===== config.mk =====
export PLATFORM = ihp-sg13g2
export DESIGN_NAME = pipe_stage_skid_flat
export DESIGN_NICKNAME = d
export VERILOG_FILES = /design/src/rtl/pipe_stage_skid_pkg.sv /design/src/rtl/pipe_stage_skid_if.sv /design/src/rtl/pipe_stage_skid.sv /design/src/flat_wrapper.sv
export SDC_FILE = /design/constraint.sdc
export NUM_CORES = 1
export LEC_CHECK = 0
export ABC_AREA = 1
export BUFFER_PORTS_ARGS = -buffer_cell sg13g2_buf_1
export CAP_MARGIN = 20
export CORE_ASPECT_RATIO = 0.5
export CORE_MARGIN = 20
export CORE_UTILIZATION = 55
export DETAILED_ROUTE_END_ITERATION = 7
export MAX_ROUTING_LAYER = Metal4
export PLACE_DENSITY = 0.78
export SKIP_CTS_REPAIR_TIMING = 1
export SKIP_LAST_GASP = 1
export SYNTH_ARGS = -nofsm -noshare
export SYNTH_HDL_FRONTEND = slang
export SYNTH_SLANG_ARGS = --single-unit

===== constraint.sdc =====
create_clock -name CLK -period 6.4 [get_ports CLK]
set_input_delay 0.96 -clock CLK [delete_from_list [all_inputs] [get_ports CLK]]
set_output_delay 0.96 -clock CLK [all_outputs]
set_load 0.02 [all_outputs]

===== src/rtl/pipe_stage_skid_pkg.sv =====
// Shared types for the two-entry skid pipeline stage.
`default_nettype none

package pipe_stage_skid_pkg;

   localparam int OCC_W = 2;

   typedef enum logic [OCC_W-1:0] {
      OCC_EMPTY = 2'd0,
      OCC_ONE   = 2'd1,
      OCC_FULL  = 2'd2
   } occ_t;

   function automatic logic [1:0] entry_count(input logic main_v, input logic skid_v);
      return {1'b0, main_v} + {1'b0, skid_v};
   endfunction

endpackage

`default_nettype wire


===== src/rtl/pipe_stage_skid_if.sv =====
// Handshake bundle between a pipeline stage latch and its neighbours.
`default_nettype none

interface pipe_stage_skid_if #(
   parameter int WIDTH = 128
);
   logic             in_valid;
   logic             in_ready;
   logic [WIDTH-1:0] in_data;
   logic             in_halt;
   logic             flush;
   logic             out_valid;
   logic             out_ready;
   logic [WIDTH-1:0] out_data;
   logic             out_halt;
   logic [1:0]       count;
   logic             halted;

   modport master (
      output in_valid, in_data, in_halt, flush, out_ready,
      input  in_ready, out_valid, out_data, out_halt, count, halted
   );

   modport slave (
      input  in_valid, in_data, in_halt, flush, out_ready,
      output in_ready, out_valid, out_data, out_halt, count, halted
   );
endinterface

`default_nettype wire


===== src/rtl/pipe_stage_skid.sv =====
// Two-entry (MAIN + SKID) pipeline latch with registered ready, flush and sticky halt.
`default_nettype none

module pipe_stage_skid
   import pipe_stage_skid_pkg::*;
#(
   parameter int WIDTH          = 128,
   parameter bit CLEAR_ON_FLUSH = 1'b1
) (
   input  logic             CLK,
   input  logic             RST,
   pipe_stage_skid_if.slave bus
);

   occ_t             state;
   occ_t             state_nxt;
   logic [WIDTH-1:0] main_data;
   logic [WIDTH-1:0] main_data_nxt;
   logic [WIDTH-1:0] skid_data;
   logic [WIDTH-1:0] skid_data_nxt;
   logic             main_halt;
   logic             main_halt_nxt;
   logic             skid_halt;
   logic             skid_halt_nxt;
   logic             halted;
   logic             halted_nxt;
   logic             main_valid;
   logic             skid_valid;
   logic             ready;
   logic             push;
   logic             pop;

   // Valid bits are decoded from the occupancy state, so SKID-without-MAIN is unrepresentable.
   assign main_valid = (state != OCC_EMPTY);
   assign skid_valid = (state == OCC_FULL);
   assign ready      = !skid_valid && !halted;
   assign push       = bus.in_valid && ready;
   assign pop        = main_valid && bus.out_ready;

   always_comb begin
      state_nxt     = state;
      main_data_nxt = main_data;
      main_halt_nxt = main_halt;
      skid_data_nxt = skid_data;
      skid_halt_nxt = skid_halt;
      halted_nxt    = halted;

      if (bus.flush) begin
         state_nxt = OCC_EMPTY;
         if (CLEAR_ON_FLUSH) begin
            main_data_nxt = '0;
            main_halt_nxt = 1'b0;
            skid_data_nxt = '0;
            skid_halt_nxt = 1'b0;
         end
      end else begin
         if (push && bus.in_halt) begin
            halted_nxt = 1'b1;
         end
         case (state)
            OCC_EMPTY: begin
               if (push) begin
                  state_nxt     = OCC_ONE;
                  main_data_nxt = bus.in_data;
                  main_halt_nxt = bus.in_halt;
               end
            end
            OCC_ONE: begin
               if (push && pop) begin
                  main_data_nxt = bus.in_data;
                  main_halt_nxt = bus.in_halt;
               end else if (push) begin
                  state_nxt     = OCC_FULL;
                  skid_data_nxt = bus.in_data;
                  skid_halt_nxt = bus.in_halt;
               end else if (pop) begin
                  state_nxt = OCC_EMPTY;
               end
            end
            OCC_FULL: begin
               if (pop) begin
                  state_nxt     = OCC_ONE;
                  main_data_nxt = skid_data;
                  main_halt_nxt = skid_halt;
               end
            end
            default: begin
               state_nxt = OCC_EMPTY;
            end
         endcase
      end
   end

   always_ff @(posedge CLK or posedge RST) begin
      if (RST) begin
         state     <= OCC_EMPTY;
         main_data <= '0;
         main_halt <= 1'b0;
         skid_data <= '0;
         skid_halt <= 1'b0;
         halted    <= 1'b0;
      end else begin
         state     <= state_nxt;
         main_data <= main_data_nxt;
         main_halt <= main_halt_nxt;
         skid_data <= skid_data_nxt;
         skid_halt <= skid_halt_nxt;
         halted    <= halted_nxt;
      end
   end

   assign bus.in_ready  = ready;
   assign bus.out_valid = main_valid;
   assign bus.out_data  = main_data;
   assign bus.out_halt  = main_halt;
   assign bus.count     = entry_count(main_valid, skid_valid);
   assign bus.halted    = halted;

endmodule

`default_nettype wire


===== src/flat_wrapper.sv =====
// flat-port wrapper written by rule: the top's interface ports become plain ports
module pipe_stage_skid_flat import pipe_stage_skid_pkg::*;
#(
   parameter int WIDTH          = 128,
   parameter bit CLEAR_ON_FLUSH = 1'b1
)
  (CLK, RST, bus_in_valid, bus_in_data, bus_in_halt, bus_flush, bus_out_ready, bus_in_ready, bus_out_valid, bus_out_data, bus_out_halt, bus_count, bus_halted);
  pipe_stage_skid_if #(.WIDTH(WIDTH)) bus_i ();
  input  logic CLK;
  input  logic RST;
  input wire logic [$bits(bus_i.in_valid)-1:0] bus_in_valid;
  input wire logic [$bits(bus_i.in_data)-1:0] bus_in_data;
  input wire logic [$bits(bus_i.in_halt)-1:0] bus_in_halt;
  input wire logic [$bits(bus_i.flush)-1:0] bus_flush;
  input wire logic [$bits(bus_i.out_ready)-1:0] bus_out_ready;
  output wire logic [$bits(bus_i.in_ready)-1:0] bus_in_ready;
  output wire logic [$bits(bus_i.out_valid)-1:0] bus_out_valid;
  output wire logic [$bits(bus_i.out_data)-1:0] bus_out_data;
  output wire logic [$bits(bus_i.out_halt)-1:0] bus_out_halt;
  output wire logic [$bits(bus_i.count)-1:0] bus_count;
  output wire logic [$bits(bus_i.halted)-1:0] bus_halted;
  assign bus_i.in_valid = bus_in_valid;
  assign bus_i.in_data = bus_in_data;
  assign bus_i.in_halt = bus_in_halt;
  assign bus_i.flush = bus_flush;
  assign bus_i.out_ready = bus_out_ready;
  assign bus_in_ready = bus_i.in_ready;
  assign bus_out_valid = bus_i.out_valid;
  assign bus_out_data = bus_i.out_data;
  assign bus_out_halt = bus_i.out_halt;
  assign bus_count = bus_i.count;
  assign bus_halted = bus_i.halted;
  pipe_stage_skid #(.WIDTH(WIDTH), .CLEAR_ON_FLUSH(CLEAR_ON_FLUSH)) u_core (.CLK(CLK), .RST(RST), .bus(bus_i));
endmodule

=== Yosys cells after proc, flatten, opt, wreduce, memory -nomap -nowiden ===
Index checks and enable logic that the tools add are counted.

* Register bits after elaboration: 261
* Input port bits: 134
* Output and inout port bits: 134
* Logic and storage cells: 55

* Equal/unequal tests: 8
* Bitwise operators: 1
* Mux-type cells: 23
* $add $sub $neg: 1
* Reductions and logical operators: 16

{| class="wikitable"
|+ Operators by type and width
! operator !! number
|-
| $mux W128 || 7
|-
| $pmux W128 S3 || 1
|-
| $mux W2 || 6
|-
| $reduce_and A4 Y1 || 2
|-
| $mux W1 || 7
|-
| $ne A3 B2 Y1 const B || 2
|-
| $ne A3 B3 Y1 const B || 2
|-
| $pmux W2 S3 || 1
|-
| $reduce_bool A2 Y1 || 3
|-
| $logic_and A1 B1 Y1 || 5
|-
| $ne A4 B2 Y1 const B || 1
|-
| $reduce_bool A4 Y1 || 1
|-
| $pmux W1 S3 || 1
|-
| $reduce_and A3 Y1 || 1
|-
| $add A1 B1 Y2 || 1
|-
| $eq A2 B1 Y1 const B || 1
|-
| $eq A2 B2 Y1 const B || 1
|-
| $logic_not A1 Y1 || 2
|-
| $logic_not A2 Y1 || 1
|-
| $ne A2 B2 Y1 const B || 1
|-
| $reduce_and A2 Y1 || 1
|-
| $not A1 Y1 || 1
|}

=== Longest topological paths before layout ===
Gate-level depths: netlist (run 1).

* Depth in word-level cells: 8
* Mapped depth: 12

=== Worst setup path before layout (run 1) ===
OpenSTA, ideal clock, no wires.

* Path type: register -> output
* Start point: register u_core.state[0]
* End point: output port bus_in_ready
* Path slack: 4.627 ns
* Data arrival time: 0.813 ns
* Stages on the path, launching flop included: 7
* Data required time: 5.440 ns
* Cells stage by stage: dfrbpq_1 > inv_4 > nand2_2 > inv_2 > buf_2 > buf_1 > nor2_1

* Word-level cells in the longest chain between the ends: 3

{| class="wikitable"
|+ RTL lines
! item !! line !! text
|-
| from (decl) || pipe_stage_skid.sv:15 || <nowiki>occ_t state;</nowiki>
|-
| from (signal assigned) || pipe_stage_skid.sv:103 || <nowiki>state <= state_nxt;</nowiki>
|-
| $eq A2 B2 Y1 || pipe_stage_skid.sv:35 || <nowiki>assign skid_valid = (state == OCC_FULL);</nowiki>
|-
| $logic_not A1 Y1 || pipe_stage_skid.sv:36 || <nowiki>assign ready = !skid_valid && !halted;</nowiki>
|-
| $logic_and A1 B1 Y1 || pipe_stage_skid.sv:36 ||
|-
| to (decl) || flat_wrapper.sv:16 || <nowiki>output wire logic [$bits(bus_i.in_ready)-1:0] bus_in_ready;</nowiki>
|}

Every way passes these cells.

=== Final worst setup path (run 1) ===
* Start point: input port bus_out_ready
* End point: register u_core.main_data[115], in the netlist u_core.bus.out_data[115]

* Word-level cells in the longest chain between the ends: 4
* Elaborated cells on any way between the ends: 5

{| class="wikitable"
|+ RTL lines
! item !! line !! text
|-
| from (decl) || flat_wrapper.sv:15 || <nowiki>input wire logic [$bits(bus_i.out_ready)-1:0] bus_out_ready;</nowiki>
|-
| $logic_and A1 B1 Y1 * || pipe_stage_skid.sv:38 || <nowiki>assign pop = main_valid && bus.out_ready;</nowiki>
|-
| $logic_and A1 B1 Y1 || pipe_stage_skid.sv:69 || <nowiki>if (push && pop) begin</nowiki>
|-
| $ne A3 B2 Y1 (no line) || n/a ||
|-
| $reduce_and A4 Y1 (no line) * || n/a ||
|-
| to (signal assigned) || pipe_stage_skid.sv:104 || <nowiki>main_data <= main_data_nxt;</nowiki>
|-
| to (decl) || pipe_stage_skid.sv:17 || <nowiki>logic [WIDTH-1:0] main_data;</nowiki>
|}

Mark *: on every way between the ends. The rest lies on a longest branch, timed or not.
A chain may end at the register's enable or synchronous reset.

==> impl_metrics.py, run 1 <==
metrics = {
    "run_status": {
        "run_status": "finished clean",
    },
    "synth": {
        "yosys_register_bits": 261,
        "syn-instance-count": 1572,
        "syn_area_um2": 23200,
        "ys_seq_area_share_pct": 55.2,
        "yosysUniqueCellTypes": 17,
        "synth.avg_cell_area_um2": 14.7,
        "yosys_warnings": 1,
        "synthesis.nets": 1706,
    },
    "placed_design": {
        "dp_slack_ps": 3430,
        "gp_congestion": 0.633,
        "dp_hpwl_mm": 38.3,
        "io_buffer_count": 267,
    },
    "critical_path": {
        "ff2ff_path_depth": 15,
        "slowest_stage": "buf_1",
        "setup.worst_path.end": "u_core.bus.out_data[115]",
        "critPathMaxStageDelay_ps": 220,
        "cpLargestDelayFamily": "buffers and inverters",
        "path_cells": "buf_1 > inv_1 > nand2_1 > nand2_1 > nand2_1 > nand2_2 > buf_1 > buf_1 > buf_1 > buf_1 > buf_1 > buf_1 > nand2_1 > nand2_1",
        "r2r-end": "u_core.bus.out_data[115]",
        "reg2reg_from": "u_core.state[0]",
        "reg2reg_slack_ps": 4120,
        "cp-end-kind": "register",
        "crit_required_ps": 6530,
        "cp-startpoint": "bus_out_ready",
        "crit_cells": 14,
        "critPathKind": "input pin to register",
        "cp_num_buf_inv": 8,
        "start_kind": "input pin",
        "cpMostUsedCell": "buf_1",
        "crit_path_max_fanout": 8,
        "crit_arrival_ps": 2840,
    },
    "global_route": {
        "grt_pass1_wl_mm": 74.1,
        "antenna_found_initial": 0,
        "grt_pass1_vias": 11200,
        "grt.overflow.total": 0,
        "grtUsageTotal_pct": 13.9,
        "grt_max_degree": 9,
    },
    "floorplan": {
        "rows": 37,
        "core_um2": 40500,
        "die_w_um": 330,
        "fp.dieArea_um2": 61200,
        "tap_cells": 0,
        "io-pin-count": 268,
        "start_util_pct": 57.2,
        "dieHeight_um": 185,
    },
    "cts": {
        "path_clk_slew_ps": 20,
        "clk_path_buf_depth": 3,
        "clk_latency_ps": 260,
        "ctsHtreeMaxLevel": 3,
        "cts_root_buf": "buf_16",
        "cts_buffers": 42,
        "cts_tree": "built",
        "clock-sinks": 261,
    },
    "drt": {
        "drt-pass1-iter-count": 5,
        "drt-wirelength-per-cell_um": 24.1,
        "vias": 11100,
        "route.metal3.wl_mm": 19.0,
        "drc": 0,
        "vias_per_cell": 5.58,
        "postRouteWirelength_mm": 47.7,
        "dr_wl_metal4_mm": 1.17,
        "drtIter0Drc": 566,
        "routedLengthmetal2_mm": 27.5,
        "antenna_left": 0,
    },
    "sta": {
        "drv_fanout": 0,
        "fin_skew_ps": 5.80,
        "tns_ps": 0,
        "rsz0062_at_grt": "false",
        "tightest_slew_ps": 353,
        "max_slew_margin_pct": 85.9,
        "period_needed_ps": 2710,
        "timing.final.max_slew_violations": 0,
        "hold_viol": 0,
        "setup_ws_ps": 3690,
        "finalSetupViolations": 0,
        "fmax_mhz": 369,
        "period_share_pct": 42.3,
    },
    "min_path": {
        "hold_path_class": "register to register",
    },
    "run": {
        "cap_violations": 0,
    },
    "power_and_ir_drop": {
        "max-vdd-ir-drop_mv": 2.65,
        "p_leak_nw": 970,
        "cellPowerDensity_nw_per_um2": 164,
    },
    "finish": {
        "synthToLayoutAreaGrowth_pct": 19.4,
        "nets": 2109,
        "drive_gt1_share_pct": 3.23,
        "diodes": 0,
    },
}
## sequential cells by signal, indices dropped and copies added (netlist names)
register             cells
u_core.bus.out_halt      1
u_core.state             2
u_core.bus.out_data    128
u_core.skid_data       128
u_core.skid_halt         1
u_core.bus.halted        1
## metrics by stage
stage               instance area [um^2]  power [mW]  hold slack, ps  instances  util (%)
finish                             27700        4.53             282       1981      68.3
global route                       27700        4.66             291       1981      68.3
CTS                                27700        4.55             284       1981      68.3
detailed placement                 25400        2.92             276       1931      62.7
global placement                   25400        2.91             273       1931      62.7
floorplan                          23200        2.79             268       1572         -
## synth_stat cells
cell type	instances	area share, %
buf_1	38	1.2
inv_1	264	6.2
nand3_1	131	5.1
buf_2	64	2.5
buf_8	14	1.4
dfrbpq_1	261	55
a21oi_1	129	5.0
nand2_2	12	0.56
nor2_1	6	0.19
nand4_1	3	0.14
nor3_1	1	0.039
o21ai_1	260	10
buf_4	1	0.063
inv_2	1	0.031
nand2_1	385	12
nand2b_1	1	0.039
inv_4	1	0.047
## area by class of cell
type | count | area, um^2
inverter | 266 | 1460
timing repair buffer | 476 | 3450
sequential | 261 | 12800
clock buffer | 50 | 2250
multi-input combinational | 928 | 7740
fill | 1995 | 12900
## cell families (layout without fill, tap and decap cells)
kind of cell / count (synthesis) / after routing / share of synthesized area (%)
buf+inv: 383 / 792 / 11.5
flops: 261 / 261 / 55.2
compound gates: 389 / 389 / 15.2
simple gates: 539 / 539 / 18.2
## tightest hold or removal path: cells and delay by family (launching register included)
family | cells | cell delay (ps)
AND/OR/NAND/NOR | 2 | 80
flip-flops | 1 | 170
## cell usage in the layout, fill, tap and decap left out, drive strengths merged
cell type / netlist / routed
a21oi: 129 / 129
buf: 117 / 526
dfrbpq: 261 / 261
inv: 266 / 266
nand2: 397 / 397
nand2b: 1 / 1
nand3: 131 / 131
nand4: 3 / 3
nor2: 6 / 6
nor3: 1 / 1
o21ai: 260 / 260
## per-layer routing
metal	track usage [%]	part of all wire (%)
Metal2	26.4	58
Metal3	14.9	40
Metal4	0.142	2.4
Metal5	-	0
## worst min-delay path by stage
stage	depth (start not counted)	from	slack (ps)	endpoint
6_report	2	u_core.bus.out_data[46]	280	u_core.bus.out_data[46]
2_1_floorplan	2	u_core.skid_data[0]	270	u_core.skid_data[0]
5_1_grt	2	u_core.bus.out_data[109]	290	u_core.bus.out_data[109]
3_3_place_gp	2	u_core.bus.out_data[64]	270	u_core.bus.out_data[64]
3_5_place_dp	2	u_core.bus.out_data[46]	280	u_core.bus.out_data[46]
4_1_cts	2	u_core.bus.out_data[46]	280	u_core.bus.out_data[46]
## power breakdown
group	total (mW)	switching (mW)	internal [mW]
registers	2.44	0.0481	2.40
logic	0.452	0.315	0.137
clock network	1.63	0.507	1.12
No activity file was read; power rests on OpenSTA's default activity.
==> inputs of run 2 (changes only) <==
Settings changed: ABC_AREA 1 to 0, CORE_UTILIZATION 55 to 50, PLACE_DENSITY 0.78 to 0.75.
Clock period 6.4 ns to 2.42 ns, I/O delays scaled along.
==> impl_metrics.py, run 2 <==
metrics = {
    "synth": {
        "synth_common_cells": "nand2_1 (387), dfrbpq_1 (261)",
        "yosys_register_bits": 261,
        "synth_top_area_share_pct": 56.8,
        "syn_area_um2": 22500,
        "synth_comb_area_leader": "simple AND/OR/NAND/NOR gates",
        "synth.most_common_cell": "nand2_1",
        "synth_xor_xnor_area_share_pct": 0,
        "yosys_warnings": 1,
        "synthesis.nets": 1413,
        "yosysUniqueCellTypes": 23,
        "synth.largest_area_cell": "dfrbpq_1",
        "syn-instance-count": 1279,
        "synth-compound-area-share_pct": 10.5,
        "synth.avg_cell_area_um2": 17.6,
        "ys_seq_area_share_pct": 56.8,
        "synth-simple-area-share_pct": 13.3,
        "synthMuxAreaShare_pct": 10.5,
        "ys_top_cells_by_area": "dfrbpq_1 (57%), nand2_1 (12%), mux2_1 (10%)",
        "ys.flop_type": "dfrbpq_1",
    },
    "cts": {
        "ctsHtreeMaxLevel": 3,
        "clock-sinks": 261,
        "cts_root_buf": "buf_16",
        "clk_path_buf_depth": 3,
        "cts_buffers": 42,
        "path_clk_slew_ps": 30,
        "clk_latency_ps": 260,
        "cts_tree": "built",
    },
    "critical_path": {
        "reg2reg_slack_ps": 520,
        "critPathMaxStageDelay_ps": 230,
        "crit_arrival_ps": 2040,
        "critPathKind": "register to register",
        "cpLargestDelayFamily": "buffers and inverters",
        "cpMostUsedCell": "buf_1",
        "cp_num_buf_inv": 6,
        "path_cells": "nand2b_1 > buf_1 > buf_1 > buf_1 > buf_1 > buf_1 > buf_1 > nand2_1 > a21oi_1 > mux2_1",
        "reg2reg_from": "u_core.state[0]",
        "ff2ff_path_depth": 10,
        "crit_required_ps": 2560,
        "crit_path_max_fanout": 8,
        "cp-end-kind": "register",
        "start_kind": "register",
        "slowest_stage": "dfrbpq_1",
        "r2r-end": "u_core.bus.out_data[39]",
    },
    "floorplan": {
        "start_util_pct": 52.3,
        "tap_cells": 0,
        "fp.dieArea_um2": 64600,
        "io-pin-count": 268,
        "dieHeight_um": 190,
        "die_w_um": 340,
        "core_um2": 43000,
        "rows": 38,
    },
    "sta": {
        "hold_viol": 0,
        "timing.final.max_slew_violations": 0,
        "fin_skew_ps": 4.63,
        "tightest_slew_ps": 475,
        "finalSetupViolations": 0,
        "fmax_mhz": 526,
        "tns_ps": 0,
        "rsz0062_at_grt": "false",
        "drv_fanout": 0,
        "period_share_pct": 78.6,
        "max_slew_margin_pct": 81.1,
        "period_needed_ps": 1900,
    },
    "power_and_ir_drop": {
        "max-vdd-ir-drop_mv": 8.26,
        "p_leak_nw": 1190,
        "switchingPower_mw": 1.89,
        "power_frac_comb_pct": 6.8,
        "clkPwrFrac_pct": 38.1,
        "pwr-share-seq_pct": 55.1,
        "switching_share_pct": 16.7,
        "p_int_mw": 9.42,
        "cellPowerDensity_nw_per_um2": 422,
    },
    "global_route": {
        "grt_max_degree": 9,
        "antenna_found_initial": 0,
        "grt.overflow.total": 0,
        "grtUsageTotal_pct": 12.7,
        "grt_pass1_wl_mm": 72.2,
        "grt_pass1_vias": 10200,
    },
    "finish": {
        "drive_gt1_share_pct": 3.96,
        "nets": 1818,
        "stdcell_count": 1690,
        "diodes": 0,
        "num-fill-cells": 2154,
        "layout_commonest_cell": "buf_1",
        "synthToLayoutAreaGrowth_pct": 19.0,
        "layout_common_cells": "buf_1 (439), nand2_1 (387), dfrbpq_1 (261)",
    },
    "drt": {
        "drt-wirelength-per-cell_um": 27.7,
        "drt-pass1-iter-count": 5,
        "vias_per_cell": 5.80,
        "postRouteWirelength_mm": 46.9,
        "drc": 0,
        "vias": 9795,
        "antenna_left": 0,
        "drtIter0Drc": 517,
    },
    "min_path": {
        "worstHoldPathCells": 3,
        "min_to": "u_core.skid_data[40]",
        "min_from": "bus_in_data[40]",
        "hold_path_class": "input pin to register",
    },
    "run": {
        "cap_violations": 0,
    },
    "placed_design": {
        "gp_congestion": 0.643,
        "dp_hpwl_mm": 37.5,
        "dp.cells": 1640,
        "io_buffer_count": 267,
    },
    "run_status": {
        "run_status": "finished clean",
    },
}
==> run 2: final cells by class <==
class	count	area (um^2)	area share, %
Sequential cell	261	12800	47.7
Multi-Input combinational cell	797	7730	28.9
Timing Repair Buffer	451	3290	12.3
Clock buffer	50	2250	8.39
Inverter	131	724	2.70
==> run 2: worst max-delay path by stage <==
stage / depth (start not counted) / to / from
final: 10 / u_core.bus.out_data[39] / u_core.state[0]
after global routing: 10 / u_core.bus.out_data[42] / u_core.state[0]
after CTS: 10 / u_core.bus.out_data[42] / u_core.state[0]
after detailed placement: 10 / u_core.bus.out_data[39] / u_core.state[0]
after global placement: 7 / u_core.skid_data[87] / bus_in_valid
after floorplan: 1 / u_core.bus.halted / RST
==> run 2: worst reg2reg max path, stage by stage (launching register included) <==
cell and delay, ps:
dfrbpq_1 230, nand2b_1 130, buf_1 210, buf_1 200, buf_1 200, buf_1 170, buf_1 150, buf_1 190
nand2_1 90, a21oi_1 100, mux2_1 110
==> run 2: power groups by stage <==
stage / clock network, mW / registers (mW) / logic, mW
after CTS: 4.35 / 6.24 / 0.784
after detailed placement: 0 / 6.28 / 0.779
after floorplan: 0 / 6.41 / 0.363
after global placement: 0 / 6.27 / 0.765
after global routing: 4.50 / 6.25 / 0.838
final: 4.31 / 6.23 / 0.769
==> run 2: cell families after synthesis <==
group / after synthesis
AO/OA/AOI/OAI: 261
buffers and inverters: 221
flip-flops: 261
multiplexers: 130
AND/OR/NAND/NOR: 406
==> run 2: through the flow <==
stage	total power, mW	cell area [um^2]	worst slack [ps]	utilization, %	hold WS, ps
final	11.3	26800	519	62.3	278
after global routing	11.6	26800	406	62.3	251
after CTS	11.4	26800	555	62.3	239
after detailed placement	7.06	24500	554	57.0	290
after global placement	7.04	24500	658	57.0	287
after floorplan	6.77	22500	704	-	276
==> run 2: layer usage <==
metal	part of all wire (%)	track usage [%]	routed length [um]	up-vias
Metal1	-	-	-	5130
Metal2	60	25.5	28100	4459
Metal3	37	12.5	17400	206
Metal4	2.8	0.298	1310	0
Metal5	0	-	0	-
==> inputs of run 3 (changes only) <==
Clock period 2.42 ns to 1.6 ns, I/O delays scaled along.
==> impl_metrics.py, run 3 (synthesis results as in run 2) <==
metrics = {
    "run_status": {
        "run_status": "finished clean",
    },
    "sta": {
        "max_slew_margin_pct": 89.4,
        "fmax_mhz": 690,
        "hold_viol": 0,
        "tightest_slew_ps": 266,
        "period_share_pct": 90.6,
        "whs_ps": 156,
        "rsz0062_at_grt": "false",
        "finalSetupViolations": 0,
        "fin_skew_ps": 4.73,
        "period_needed_ps": 1450,
        "setup_ws_ps": 151,
        "tns_ps": 0,
        "timing.final.max_slew_violations": 0,
        "drv_fanout": 0,
    },
    "drt": {
        "drt-pass1-iter-count": 5,
        "vias": 9920,
        "drtIter0Drc": 513,
        "routedLengthmetal2_mm": 28.8,
        "postRouteWirelength_mm": 47.7,
        "dr_wl_metal4_mm": 1.21,
        "drc": 0,
        "vias_per_cell": 5.82,
        "drt-wirelength-per-cell_um": 28.0,
        "antenna_left": 0,
        "route.metal3.wl_mm": 17.7,
    },
    "floorplan": {
        "dieHeight_um": 190,
        "die_w_um": 340,
        "core_um2": 43000,
        "rows": 38,
        "fp.dieArea_um2": 64600,
        "start_util_pct": 52.3,
        "tap_cells": 0,
        "io-pin-count": 268,
    },
    "finish": {
        "layout_commonest_cell": "buf_1",
        "fin_util_pct": 63.2,
        "nets": 1832,
        "design_area_um2": 27200,
        "diodes": 0,
        "layout_common_cells": "buf_1 (416), nand2_1 (387), dfrbpq_1 (261)",
        "num-fill-cells": 2155,
        "synthToLayoutAreaGrowth_pct": 20.9,
        "drive_gt1_share_pct": 6.10,
    },
    "min_path": {
        "hold_path_class": "input pin to register",
    },
    "run": {
        "cap_violations": 0,
    },
    "power_and_ir_drop": {
        "cellPowerDensity_nw_per_um2": 631,
        "p_int_mw": 14.3,
        "power_frac_comb_pct": 7.0,
        "switchingPower_mw": 2.88,
        "pwr-share-seq_pct": 54.9,
        "max-vdd-ir-drop_mv": 25.1,
        "p_leak_nw": 1170,
        "clkPwrFrac_pct": 38.1,
        "switching_share_pct": 16.8,
    },
    "global_route": {
        "grt_pass1_wl_mm": 74.3,
        "grt.overflow.total": 0,
        "grt_max_degree": 9,
        "grtUsageTotal_pct": 13.1,
        "grt_pass1_vias": 10400,
        "antenna_found_initial": 0,
    },
    "cts": {
        "cts_buffers": 42,
        "clock-sinks": 261,
        "cts_tree": "built",
        "cts_root_buf": "buf_16",
        "path_clk_slew_ps": 20,
        "clk_latency_ps": 260,
        "clk_path_buf_depth": 3,
        "ctsHtreeMaxLevel": 3,
    },
    "critical_path": {
        "crit_arrival_ps": 1580,
        "crit_required_ps": 1730,
        "critPathKind": "register to register",
        "path_cells": "nand2b_1 > inv_4 > a22oi_1 > nand2b_1 > buf_8 > buf_4 > buf_1 > mux2_1",
        "cp_num_buf_inv": 4,
        "critPathMaxStageDelay_ps": 210,
        "cp-end-kind": "register",
        "cpMostUsedCell": "nand2b_1",
        "cpLargestDelayFamily": "buffers and inverters",
        "slowest_stage": "dfrbpq_1",
        "start_kind": "register",
        "crit_path_max_fanout": 8,
    },
    "placed_design": {
        "dp_hpwl_mm": 38.0,
        "gp_congestion": 0.640,
        "io_buffer_count": 267,
        "dpl_cell_area_um2": 24900,
        "dp_slack_ps": 131,
    },
}
[run 3: cell types whose count changed in the layout (fill, tap and decap cells not counted)]
cell,before,now
buf_1,439,416
buf_4,0,8
buf_8,1,15
buf_2,12,27
[run 3: layer usage]
metal   up-vias  part of all wire (%)  track usage, %
Metal5        -                     0               -
Metal4        0                   2.5           0.113
Metal3      192                    37            12.8
Metal2     4563                    60            26.6
Metal1     5165                     -               -
[run 3: path summary, 6_finish.rpt]
check / slack (ps) / end / cells after the start / start
setup reg to reg: 150 / u_core.bus.out_data[101] / 8 / u_core.state[0]
hold / removal: 160 / u_core.skid_data[35] / 3 / bus_in_data[35]
min in group asynchronous: 350 / u_core.bus.out_data[83] / 3 / RST
setup / recovery: 150 / u_core.bus.out_data[101] / 8 / u_core.state[0]
max in group asynchronous: 770 / u_core.bus.out_data[12] / 5 / RST
hold reg to reg: 300 / u_core.skid_data[84] / 2 / u_core.skid_data[84]
[run 3: metrics by stage]
step                power (mW)  std cells
finish                    17.2       1704
global route              17.6       1704
CTS                       17.3       1704
detailed placement        10.7       1654
global placement          10.7       1654
floorplan                 10.2       1279
[run 3: power groups by stage]
stage	logic (mW)	registers, mW	clock network, mW
floorplan	0.549	9.69	0
finish	1.21	9.43	6.54
CTS	1.23	9.43	6.61
global route	1.32	9.45	6.84
global placement	1.20	9.48	0
detailed placement	1.22	9.50	0
[run 3: area by class of cell]
| class | instances | area (um^2) | area share, % |
|---|---|---|---|
| sequential | 261 | 12800 | 47.0 |
| multi-input combinational | 797 | 7730 | 28.4 |
| timing repair buffer | 465 | 3710 | 13.6 |
| clock buffer | 50 | 2250 | 8.26 |
| inverter | 131 | 724 | 2.66 |
[run 3: tightest hold or removal path, stage by stage]
cell and delay, ps:
buf_1 60, nand2_1 40, o21ai_1 40
